**config.mk**
```make
export PLATFORM = asap7
export DESIGN_NAME = reset_sequencer
export DESIGN_NICKNAME = d
export VERILOG_FILES = /design/src/rtl/reset_seq_pkg.sv /design/src/rtl/reset_sequencer_sync_chain.sv /design/src/rtl/reset_sequencer.sv
export SDC_FILE = /design/constraint.sdc
export NUM_CORES = 1
export LEC_CHECK = 0
export BUFFER_PORTS_ARGS = -buffer_cell BUFx2_ASAP7_75t_R
export CAP_MARGIN = 20
export CORE_MARGIN = 1
export CORE_UTILIZATION = 35
export CORNER = WC
export DETAILED_ROUTE_END_ITERATION = 6
export PLACE_DENSITY = 0.51
export SYNTH_ARGS = -nofsm -noshare
export SYNTH_HDL_FRONTEND = slang
export SYNTH_SLANG_ARGS = --single-unit
```
**constraint.sdc**
```tcl
# times in ps, capacitances in fF
create_clock -name clk -period 565 [get_ports clk]
set_clock_uncertainty 20 [all_clocks]
set_input_delay 28.25 -clock clk [delete_from_list [all_inputs] [get_ports clk]]
set_output_delay 28.25 -clock clk [all_outputs]
set_load 5 [all_outputs]
```
**src/rtl/reset_seq_pkg.sv**
```systemverilog
// Shared types and helpers for the multi-channel reset sequencer.
package reset_seq_pkg;

  typedef enum logic [1:0] {IDLE, ASSERT, RELEASE} state_t;

  function automatic int max(input int a, input int b);
    return (a > b) ? a : b;
  endfunction

endpackage

```
**src/rtl/reset_sequencer_sync_chain.sv**
```systemverilog
// STAGES-deep synchronizer for a level request; clears to 0 on synchronous reset.
module sync_chain #(
  parameter int STAGES = 2
) (
  input  logic clk,
  input  logic rst,
  input  logic din,
  output logic dout
);

  logic [STAGES-1:0] ff;

  always_ff @(posedge clk) begin
    if (rst) ff <= '0;
    else     ff <= {ff[STAGES-2:0], din};
  end

  assign dout = ff[STAGES-1];

endmodule

```
**src/rtl/reset_sequencer.sv**
```systemverilog
// Multi-channel reset sequencer: assert all, hold HOLD cycles, release lowest-first every GAP cycles.
// Optional RESET_SEQ_ACK_EN adds ack_i gating of each channel release after the first.
module reset_sequencer
  import reset_seq_pkg::*;
#(
  parameter int STAGES   = 2,
  parameter int CHANNELS = 4,
  parameter int HOLD     = 8,
  parameter int GAP      = 4
) (
  input  logic                clk,
  input  logic                rst_i,
  input  logic                async_rst_i,
  input  logic                sw_rst_i,
`ifdef RESET_SEQ_ACK_EN
  input  logic [CHANNELS-1:0] ack_i,
`endif
  output logic [CHANNELS-1:0] rst_o,
  output logic                busy_o,
  output logic                done_o
);

  localparam int CW = $clog2(max(HOLD, GAP) + 1);
  localparam int IW = $clog2(CHANNELS + 1);
  localparam logic [CW-1:0] HOLD_END = CW'(HOLD - 1);
  localparam logic [CW-1:0] GAP_END  = CW'(GAP - 1);
  localparam logic [IW-1:0] LAST     = IW'(CHANNELS - 1);

  state_t                state, state_n;
  logic [CW-1:0]         cnt, cnt_n;
  logic [IW-1:0]         idx, idx_n;
  logic [CHANNELS-1:0]   rst_n;
  logic                  async_req, req, ack_ok;

  sync_chain #(.STAGES(STAGES)) u_sync (
    .clk  (clk),
    .rst  (rst_i),
    .din  (async_rst_i),
    .dout (async_req)
  );

  assign req = async_req | sw_rst_i;

  // Channel idx waits on the acknowledge of the channel released just before it.
  always_comb begin
`ifdef RESET_SEQ_ACK_EN
    ack_ok = 1'b0;
    for (int k = 0; k < CHANNELS; k++)
      if (idx == IW'(k + 1)) ack_ok = ack_i[k];
`else
    ack_ok = 1'b1;
`endif
  end

  always_comb begin
    state_n = state;
    cnt_n   = cnt;
    idx_n   = idx;
    rst_n   = rst_o;
    if (req) begin
      state_n = ASSERT;
      cnt_n   = '0;
      rst_n   = '1;
    end else begin
      case (state)
        IDLE: rst_n = '0;
        ASSERT: begin
          if (cnt == HOLD_END) begin
            rst_n[0] = 1'b0;
            cnt_n    = '0;
            idx_n    = IW'(1);
            state_n  = (CHANNELS == 1) ? IDLE : RELEASE;
          end else begin
            cnt_n = cnt + 1'b1;
          end
        end
        RELEASE: begin
          if (cnt == GAP_END && ack_ok) begin
            for (int k = 0; k < CHANNELS; k++)
              if (idx == IW'(k)) rst_n[k] = 1'b0;
            cnt_n = '0;
            idx_n = idx + 1'b1;
            if (idx == LAST) state_n = IDLE;
          end else if (cnt != GAP_END) begin
            cnt_n = cnt + 1'b1;
          end
        end
        default: state_n = ASSERT;
      endcase
    end
  end

  // done_o fires on the first IDLE cycle that follows a non-IDLE one.
  always_ff @(posedge clk) begin
    if (rst_i) begin
      state  <= ASSERT;
      cnt    <= '0;
      idx    <= '0;
      rst_o  <= '1;
      busy_o <= 1'b1;
      done_o <= 1'b0;
    end else begin
      state  <= state_n;
      cnt    <= cnt_n;
      idx    <= idx_n;
      rst_o  <= rst_n;
      busy_o <= (state != IDLE);
      done_o <= (state == IDLE) && busy_o;
    end
  end

endmodule

```
==> flow_metrics.py, run 1 <==
metrics = {
    "worst_setup_path": {
        "worst_setup_path_startpoint": "state[1]$_SDFFE_PP0P_",
        "critical_path.startpoint_type": "flip-flop",
        "endpoint_kind": "flip-flop",
        "cp_data_arrival_time_ps": 432,
        "crit_required_ps": 592,
        "cp_cell_sequence": "XNOR2x2 > NOR3x1 > NAND3x1 > OA211x2",
        "critPathSlowestCell": "DFFHQNx1_ASAP7_75t_R",
        "cpPeakStageDelay_ps": 141,
        "worst_r2r_startpoint": "state[1]$_SDFFE_PP0P_",
        "cp_max_fo": 11,
        "worst-setup-path-type": "flip-flop to flip-flop",
    },
    "yosys": {
        "synth_top_area_cell": "DFFHQNx1_ASAP7_75t_R",
        "mappedNetlistNets": 104,
        "ys_types": 24,
        "postSynthAreaPerCell_um2": 0.128,
        "synthesis.yosys.warnings": 1,
        "synth_seq_area_share_pct": 38.6,
        "synthesis.area_um2": 12.8,
        "yosys_register_bits": 17,
        "postSynthCellCount": 100,
        "synth_top_area_share_pct": 38.6,
        "synth.area.top_cells": "DFFHQNx1_ASAP7_75t_R 39%, AND3x1_ASAP7_75t_R 5.5%, INVx1_ASAP7_75t_R 5.1%, OA211x2_ASAP7_75t_R 4.5%, OAI21x1_ASAP7_75t_R 4.5%",
    },
    "cts": {
        "cts_inserted_buffers": 3,
        "cts_sinks": 17,
        "clkSlewWorstSetupHoldPaths_ps": 47,
        "tritoncts_clock_tree": "done",
        "cts_repair_resize_count": 0,
        "cts_root_buf": "BUFx2_ASAP7_75t_R",
        "clock_tree.htree_level_count": 1,
        "cts-root-to-sink-buffers": 2,
        "insertion_delay_ps": 67,
    },
    "die": {
        "initial_core_util_pct": 36.0,
        "die_y_um": 8.05,
        "design.die.area_um2": 64.9,
        "core_ar_um2": 35.6,
        "die_w_um": 8.05,
        "io-pin-count": 10,
        "fp-row-count": 22,
    },
    "global_route": {
        "grt_max_degree": 12,
        "globalRoute.totalOverflow": 0,
        "gr-usage-all-layers_pct": 4.05,
        "first_pass_grt_wire_length_um": 343,
        "vias_in_the_first_global_route": 838,
    },
    "timing": {
        "finalCriticalPeriod_ps": 405,
        "slew-limit-headroom_pct": 56.5,
        "finalCritPeriodShare_pct": 71.7,
        "maxClockFrequency_mhz": 2470,
        "max_slew.worst_pin.slew_ps": 139,
        "hold_violations": 0,
        "tns_setup_ps": 0,
        "setup_viol": 0,
        "slew_violations": 0,
        "rsz0062_at_grt": "false",
    },
    "min_path": {
        "min-delay-start": "rst_i",
        "hold_path_class": "input pin to flip-flop",
    },
    "place": {
        "dp_hpwl_um": 147,
        "numPortBuffers": 9,
        "globalplace.congestion": 0.497,
        "placedCellCount": 144,
    },
    "pwr": {
        "power_mw": 0.0452,
        "p_int_mw": 0.0349,
        "reported_net_switching_power_mw": 0.0102,
        "vdd.ir_drop.worst_uv": 708,
        "power_density_nw_per_um2": 3110,
        "power.share.clock_pct": 31.6,
        "leakagePower_nw": 175,
        "combinationalPowerShare_pct": 5.5,
        "power_frac_seq_pct": 62.9,
        "p_sw_share_pct": 22.5,
    },
    "detailed_routing": {
        "routedWlPerCell_um": 1.28,
        "initialDrtViolationCount": 39,
        "vias": 822,
        "drt-pass1-iter-count": 3,
        "remaining_drc_errors": 0,
        "routed_wirelength_um": 195,
        "via_per_inst": 5.41,
        "final_antenna_net_count": 0,
    },
    "layout": {
        "finalNetCount": 113,
        "layout-drive-gt1-share_pct": 35.2,
        "antenna-diode-count": 0,
        "area.growth.synth_to_final_pct": 13.3,
        "layout.cells.most_common_list": "17 x DFFHQNx1_ASAP7_75t_R, 17 x BUFx2_ASAP7_75t_R, 15 x INVx1_ASAP7_75t_R, 8 x AND3x1_ASAP7_75t_R, 6 x OR3x1_ASAP7_75t_R",
        "post_route_non_filler_standard_cell_count": 152,
    },
    "status": {
        "status": "finished clean",
    },
    "run": {
        "max_cap_viol_count": 0,
    },
}
## critical path, delay by kind of cell (launching register included)
family | cells | cell delay (ps)
flip-flops | 1 | 141
AND/OR/NAND/NOR | 2 | 95
XOR/XNOR | 1 | 82
AO/OA/AOI/OAI | 1 | 47
## flip-flops by register name (all words and copies together), names as in the netlist
signal	cells
busy_o	1
cnt	4
done_o	1
idx	3
rst_o	4
state	2
u_sync.ff	2
## per-layer routing
metal / GRT usage [%] / wire length, µm / vias to the layer above
M1: - / - / 349
M4: 1.70 / 15 / 5
M5: 1.59 / 3 / 0
M6: 0 / 0 / 0
M2: 9.09 / 86 / 436
M7: 0 / 0 / -
M3: 7.53 / 89 / 32
## cells in the mapped netlist (all sizes together)
library cell and instances:
OA211 5, OR3 6, XNOR2 2, AND2 5, AO211 1, OR4 2
OR2 2, DFFHQN 17, OAI22 2, NAND2 1, NOR2 5, AND3 8
OAI21 5, XOR2 1, AO21 5, AOI211 2, INV 15, OA21 2
NAND3 1, BUF 9, NOR3 1, AND4 3
## final timing paths
check / cells past startpoint / slack, ps / endpoint
worst min register to register: 1 / 52 / u_sync.ff[1]$_SDFF_PP0_
worst max register to register: 4 / 160 / idx[0]$_SDFFE_PP0P_
worst min-delay path: 4 / 13 / idx[1]$_SDFFE_PP0P_
worst max-delay path: 4 / 160 / idx[0]$_SDFFE_PP0P_
## logic make-up after synthesis
kind of cell / count (synthesis) / synth area share, %
simple gates: 34 / 25.2
flops: 17 / 38.6
compound gates: 22 / 20.9
xor+xnor: 3 / 3.75
buf+inv: 24 / 11.5
## power groups by stage
stage / combinational (mW) / sequential (mW) / clock, mW
final: 0.00249 / 0.0284 / 0.0143
after global placement: 0.00216 / 0.0296 / 0
after CTS: 0.00250 / 0.0284 / 0.0147
after floorplan: 0.00190 / 0.0296 / 0
after global routing: 0.00264 / 0.0284 / 0.0152
after detailed placement: 0.00213 / 0.0296 / 0
## what timing repair did
action | CTS | global route
setup buffers | 0 | 0
hold buffers | 4 | 0
endpoints found under the hold margin | 4 | 0
setup endpoints to repair | 0 | 0
## layout make-up
type	instances	area [µm²]
clock buffers	4	0.292
fillers	188	21.1
inverters	15	0.656
multi-input cells	59	6.40
flip-flops and latches	17	4.96
well taps	44	1.28
repair buffers	13	0.948
## through the flow
step	area [µm²]	hold slack (ps)	worst slack [ps]	utilization [%]
after floorplan	12.8	17.9	182	-
after global placement	14.0	44.1	173	39.2
after detailed placement	14.0	44.4	168	39.2
after CTS	14.5	12.2	161	40.8
after global routing	14.5	13.4	148	40.8
final	14.5	13.5	160	40.8
(Power assumes the default switching activity.)
==> run 2: changes to the inputs <==
ABC_AREA = 1   (was not set)
clock period = 390 ps   (was 565 ps; I/O delays follow)
==> flow_metrics.py, run 2 <==
metrics = {
    "place": {
        "numPortBuffers": 9,
        "dp_hpwl_um": 175,
        "globalplace.congestion": 0.471,
        "dpl_cell_area_um2": 15.5,
    },
    "worst_setup_path": {
        "timing.critical_path.buf_inv": 1,
        "critical_path.startpoint_type": "flip-flop",
        "crit_required_ps": 415,
        "endpoint_kind": "flip-flop",
        "critPathSlowestCell": "DFFHQNx1_ASAP7_75t_R",
        "critPathTopFamily": "flip-flops",
        "cp_max_fo": 5,
        "worst-setup-path-type": "flip-flop to flip-flop",
        "cpPeakStageDelay_ps": 129,
        "cp_data_arrival_time_ps": 394,
        "cp_cell_sequence": "INVx4 > NOR2x2 > OAI21x1 > NAND2x2 > OAI21x1 > NAND2x2",
    },
    "yosys": {
        "mappedNetlistNets": 114,
        "synth_seq_area_share_pct": 36.4,
        "postSynthAreaPerCell_um2": 0.124,
        "synth_top_area_share_pct": 36.4,
        "synth-main-ff-cell": "DFFHQNx1_ASAP7_75t_R",
        "yosys_register_bits": 17,
        "synth.area.top_cells": "DFFHQNx1_ASAP7_75t_R 36%, OAI21x1_ASAP7_75t_R 8.6%, NAND2x1_ASAP7_75t_R 8.4%, AOI21x1_ASAP7_75t_R 7.7%, NAND3x1_ASAP7_75t_R 5.9%",
        "postSynthCellCount": 110,
        "synth_top_area_cell": "DFFHQNx1_ASAP7_75t_R",
        "ys_async_sr_fraction_pct": 0,
        "synthesis.yosys.warnings": 1,
        "ys_types": 18,
        "synthesis.area_um2": 13.6,
        "synth_top_cells_by_count": "17 x DFFHQNx1_ASAP7_75t_R, 17 x INVx1_ASAP7_75t_R, 13 x NAND2x1_ASAP7_75t_R, 10 x OAI21x1_ASAP7_75t_R",
    },
    "timing": {
        "finalCriticalPeriod_ps": 369,
        "tns_setup_ps": 0,
        "slew-limit-headroom_pct": 65.5,
        "finalCritPeriodShare_pct": 94.6,
        "rsz0062_at_grt": "false",
        "slew_violations": 0,
        "setup_viol": 0,
        "maxClockFrequency_mhz": 2710,
        "max_slew.worst_pin.slew_ps": 110,
        "hold_violations": 0,
    },
    "layout": {
        "postLayoutCellArea_um2": 16.3,
        "area.growth.synth_to_final_pct": 19.6,
        "reg.largest.list": "cnt: 4 flops, rst_o: 4 flops, idx: 3 flops",
        "finalNetCount": 134,
        "most_common_library_cell_in_the_layout_ignoring_fill_and_taps": "BUFx2_ASAP7_75t_R",
        "layout-drive-gt1-share_pct": 27.1,
        "antenna-diode-count": 0,
        "layout.cells.most_common_list": "20 x BUFx2_ASAP7_75t_R, 17 x INVx1_ASAP7_75t_R, 17 x DFFHQNx1_ASAP7_75t_R, 13 x NAND2x1_ASAP7_75t_R, 10 x OAI21x1_ASAP7_75t_R",
    },
    "detailed_routing": {
        "remaining_drc_errors": 0,
        "vias": 896,
        "initialDrtViolationCount": 6,
        "routedWlPerCell_um": 1.25,
        "via_per_inst": 5.18,
        "final_antenna_net_count": 0,
        "drt-pass1-iter-count": 3,
        "routed_wirelength_um": 217,
    },
    "cts": {
        "cts_root_buf": "BUFx2_ASAP7_75t_R",
        "clock_tree.htree_level_count": 1,
        "cts_inserted_buffers": 3,
        "tritoncts_clock_tree": "done",
        "clkSlewWorstSetupHoldPaths_ps": 47,
        "cts-root-to-sink-buffers": 2,
        "insertion_delay_ps": 66,
        "post-cts-setup-buffers": 0,
        "cts_sinks": 17,
    },
    "pwr": {
        "vdd.ir_drop.worst_uv": 933,
        "leakagePower_nw": 188,
        "power_density_nw_per_um2": 4100,
    },
    "global_route": {
        "gr-usage-all-layers_pct": 4.48,
        "first_pass_grt_wire_length_um": 379,
        "grt_max_degree": 10,
        "vias_in_the_first_global_route": 870,
        "globalRoute.totalOverflow": 0,
    },
    "die": {
        "core_ar_um2": 36.6,
        "initial_core_util_pct": 37.2,
        "die_y_um": 8.23,
        "die_w_um": 8.23,
        "fp-row-count": 22,
        "design.die.area_um2": 67.8,
        "io-pin-count": 10,
    },
    "min_path": {
        "hold_path_class": "input pin to flip-flop",
    },
    "status": {
        "status": "finished clean",
    },
    "run": {
        "max_cap_viol_count": 0,
    },
}
==> run 2: cell types whose count changed in the layout (fill, tap and decap cells not counted), sizes merged, moves of 4 or more <==
| cell | before | now |
|---|---|---|
| OR3 | 6 | 1 |
| OA211 | 5 | 0 |
| NAND3 | 1 | 5 |
| NAND2 | 1 | 16 |
| INV | 15 | 21 |
| NOR2 | 5 | 12 |
| OAI21 | 5 | 10 |
| AOI21 | 0 | 9 |
==> run 2: cells by family (layout without fill, tap and decap cells) <==
family | after synthesis | in the layout | share of synthesized area, %
AOI/OAI and AO/OA | 28 | 28 | 22.3
and+or+nand+nor | 43 | 43 | 32.9
DFF | 17 | 17 | 36.4
buffers and inverters | 22 | 41 | 8.36
==> run 2: area by class of cell <==
class                           count  area [µm²]
Fill cell                         197        20.3
Clock buffer                        4       0.292
Multi-Input combinational cell     71        7.51
Inverter                           21        1.06
Sequential cell                    17        4.96
Tap cell                           44        1.28
Timing Repair Buffer               16        1.17
==> run 2: where the power goes <==
| part | internal (mW) | switching [mW] |
|---|---|---|
| logic | 0.00188 | 0.00266 |
| clock network | 0.00813 | 0.0128 |
| registers | 0.0407 | 0.000419 |
| total | 0.0507 | 0.0159 |
==> run 2: path summary, 6_finish.rpt <==
| check | start | end | slack, ps | cells past startpoint |
|---|---|---|---|---|
| hold / removal | sw_rst_i | rst_o[0]$_SDFFE_PP1P_ | 8 | 5 |
| setup / recovery | state[0]$_SDFFE_PP1P_ | rst_o[0]$_SDFFE_PP1P_ | 21 | 6 |
| setup reg to reg | state[0]$_SDFFE_PP1P_ | rst_o[0]$_SDFFE_PP1P_ | 21 | 6 |
| hold reg to reg | u_sync.ff[0]$_SDFF_PP0_ | u_sync.ff[1]$_SDFF_PP0_ | 52 | 1 |
==> run 2: repair_timing <==
item                      in CTS  in global routing
hold endpoints to repair       8                  0
resized for setup              0                  0
hold buffers                   6                  0
==> run 2: metrics by stage <==
stage               util, %  setup slack, ps  power, mW  hold slack (ps)  cells
floorplan                 -             50.9     0.0461             10.4    110
global placement       42.5             24.1     0.0468             36.6    163
detailed placement     42.5             26.6     0.0468             36.9    163
CTS                    44.5             19.8     0.0673             7.94    173
global route           44.5             9.51     0.0689             8.04    173
finish                 44.5             21.1     0.0668             8.07    173
==> run 2: worst reg2reg max path, delay by kind of cell, from the launching register on <==
kind,cells,stage delay [ps]
DFF,1,129
buffers and inverters,1,33
AOI/OAI and AO/OA,2,74
and+or+nand+nor,3,93
==> run 2: layer usage <==
| layer | vias to the layer above | track usage [%] | wire, µm | share of wire (%) |
|---|---|---|---|---|
| M2 | 475 | 10.8 | 100 | 46 |
| M5 | 0 | 1.61 | 5 | 2.3 |
| M4 | 6 | 1.54 | 16 | 7.4 |
| M7 | - | 0 | 0 | 0 |
| M1 | 385 | - | - | - |
| M3 | 30 | 8.05 | 95 | 44 |
| M6 | 0 | 0 | 0 | 0 |
==> run 3: changes to the inputs <==
CORE_UTILIZATION = 57   (was 35)
PLACE_DENSITY = 0.76   (was 0.51)
==> flow_metrics.py, run 3 (same netlist as run 2, synthesis figures left out) <==
metrics = {
    "min_path": {
        "hold_path_class": "input pin to flip-flop",
        "worst_hold_path.num_cells": 4,
    },
    "cts": {
        "clock_tree.htree_level_count": 1,
        "cts_inserted_buffers": 3,
        "cts_repair_resize_count": 0,
        "cts_sinks": 17,
        "cts-root-to-sink-buffers": 2,
        "clkSlewWorstSetupHoldPaths_ps": 43,
        "insertion_delay_ps": 66,
        "tritoncts_clock_tree": "done",
        "cts_root_buf": "BUFx2_ASAP7_75t_R",
    },
    "die": {
        "design.die.area_um2": 47.4,
        "core_ar_um2": 22.1,
        "io-pin-count": 10,
        "initial_core_util_pct": 61.7,
        "die_w_um": 6.89,
        "die_y_um": 6.89,
        "fp-row-count": 17,
    },
    "pwr": {
        "p_sw_share_pct": 23.2,
        "power_density_nw_per_um2": 4180,
        "p_int_mw": 0.0506,
        "leakagePower_nw": 186,
        "power_frac_seq_pct": 62.2,
        "combinationalPowerShare_pct": 6.9,
        "reported_net_switching_power_mw": 0.0153,
        "vdd.ir_drop.worst_uv": 2040,
        "power.share.clock_pct": 30.8,
    },
    "layout": {
        "ff_latch_area_um2": 4.96,
        "postLayoutCellArea_um2": 15.8,
        "fillers": 130,
        "layout.cells.most_common_list": "18 x BUFx2_ASAP7_75t_R, 17 x INVx1_ASAP7_75t_R, 17 x DFFHQNx1_ASAP7_75t_R, 13 x NAND2x1_ASAP7_75t_R, 10 x OAI21x1_ASAP7_75t_R",
        "area_occupied_by_multi_input_gates_um2": 7.51,
        "antenna-diode-count": 0,
        "layout-drive-gt1-share_pct": 26.0,
        "finalNetCount": 132,
        "reg.largest.list": "cnt: 4 flops, rst_o: 4 flops, idx: 3 flops",
        "most_common_library_cell_in_the_layout_ignoring_fill_and_taps": "BUFx2_ASAP7_75t_R",
        "post_route_non_filler_standard_cell_count": 161,
        "area.growth.synth_to_final_pct": 16.4,
    },
    "worst_setup_path": {
        "worst-setup-path-type": "flip-flop to flip-flop",
        "cpPeakStageDelay_ps": 128,
        "cp_max_fo": 5,
        "cp_data_arrival_time_ps": 392,
        "timing.rr.end": "rst_o[0]$_SDFFE_PP1P_",
        "crit_required_ps": 416,
        "critPathSlowestCell": "DFFHQNx1_ASAP7_75t_R",
        "critical_path.startpoint_type": "flip-flop",
        "setup.worst_path.end": "rst_o[0]$_SDFFE_PP1P_",
        "worst_r2r_startpoint": "state[0]$_SDFFE_PP1P_",
        "endpoint_kind": "flip-flop",
        "worst_setup_path_startpoint": "state[0]$_SDFFE_PP1P_",
        "cp_cell_sequence": "INVx4 > NOR2x2 > OAI21x1 > NAND2x2 > OAI21x1 > NAND2x2",
        "ff2ff_path_depth": 6,
        "reg2reg_setup_slack_ps": 24,
    },
    "timing": {
        "slew_violations": 0,
        "maxClockFrequency_mhz": 2730,
        "tns_setup_ps": 0,
        "rsz0062_at_grt": "false",
        "slew-limit-headroom_pct": 64.2,
        "setup_viol": 0,
        "finalCriticalPeriod_ps": 366,
        "finalCritPeriodShare_pct": 93.8,
        "hold_violations": 0,
        "max_slew.worst_pin.slew_ps": 115,
    },
    "global_route": {
        "globalRoute.totalOverflow": 0,
        "grt_max_degree": 10,
        "grt_busiest_layer": "M2",
        "gr-usage-m3_pct": 11.3,
        "grt_util_m2_pct": 13.0,
        "gr-usage-all-layers_pct": 5.80,
        "gr-usage-m4_pct": 2.83,
        "first_pass_grt_wire_length_um": 357,
        "vias_in_the_first_global_route": 834,
    },
    "place": {
        "globalplace.congestion": 0.488,
        "numPortBuffers": 9,
        "dpl_cell_area_um2": 15.2,
        "dp_hpwl_um": 166,
        "placedCellCount": 152,
    },
    "detailed_routing": {
        "drt-pass1-iter-count": 2,
        "routedWlPerCell_um": 1.28,
        "remaining_drc_errors": 0,
        "via_per_inst": 5.50,
        "final_antenna_net_count": 0,
        "vias": 885,
        "initialDrtViolationCount": 18,
        "routed_wirelength_um": 206,
    },
    "run": {
        "max_cap_viol_count": 0,
    },
    "status": {
        "status": "finished clean",
    },
}
-- run 3: cell count changes in the layout (fill, tap and decap cells not counted), sizes merged --
cell and delta:
BUF -2
-- run 3: metal layers --
| layer | up-vias | wire length, µm |
|---|---|---|
| M6 | 0 | 0 |
| M5 | 0 | 4 |
| M4 | 7 | 11 |
| M3 | 33 | 97 |
| M1 | 381 | - |
| M7 | - | 0 |
| M2 | 464 | 93 |
-- run 3: critical path, delay by kind of cell (launching register included) --
family                 cells  cell delay (ps)
and+or+nand+nor            3               92
AOI/OAI and AO/OA          2               74
DFF                        1              128
buffers and inverters      1               32
-- run 3: how the worst min path moves through the flow --
stage,to,slack [ps],from
3_3_place_gp,u_sync.ff[0]$_SDFF_PP0_,36,async_rst_i
5_1_grt,busy_o$_SDFF_PP1_,1,rst_i
4_1_cts,busy_o$_SDFF_PP1_,0.4,rst_i
6_report,busy_o$_SDFF_PP1_,3,rst_i
2_1_floorplan,u_sync.ff[0]$_SDFF_PP0_,10,async_rst_i
3_5_place_dp,u_sync.ff[0]$_SDFF_PP0_,37,async_rst_i
-- run 3: what timing repair did --
item                                   CTS  global route
endpoints found under the hold margin    7             0
hold buffers                             5             0
setup buffers                            0             0
setup endpoints to repair                0             0
-- run 3: area by class of cell --
cell class | count | share of cell area (%)
tap | 34 | 6.26
inverter | 21 | 6.72
multi-input combinational | 71 | 47.4
timing repair buffer | 14 | 6.45
clock buffer | 4 | 1.84
sequential | 17 | 31.3
-- run 3: metrics by stage --
step,hold slack (ps),setup slack [ps],utilization [%],total power [mW]
floorplan,10.4,50.9,-,0.0461
global placement,36.4,33.9,68.8,0.0467
detailed placement,37.0,30.2,68.8,0.0468
CTS,0.384,23.6,71.8,0.0662
global route,1.23,7.26,71.8,0.0678
finish,2.74,24.1,71.8,0.0661
-- run 3: power groups by stage --
| stage | registers (mW) | logic, mW | clock network, mW |
|---|---|---|---|
| floorplan | 0.0429 | 0.00327 | 0 |
| global placement | 0.0429 | 0.00382 | 0 |
| finish | 0.0412 | 0.00459 | 0.0204 |
| detailed placement | 0.0429 | 0.00391 | 0 |
| CTS | 0.0412 | 0.00456 | 0.0205 |
| global route | 0.0412 | 0.00477 | 0.0218 |
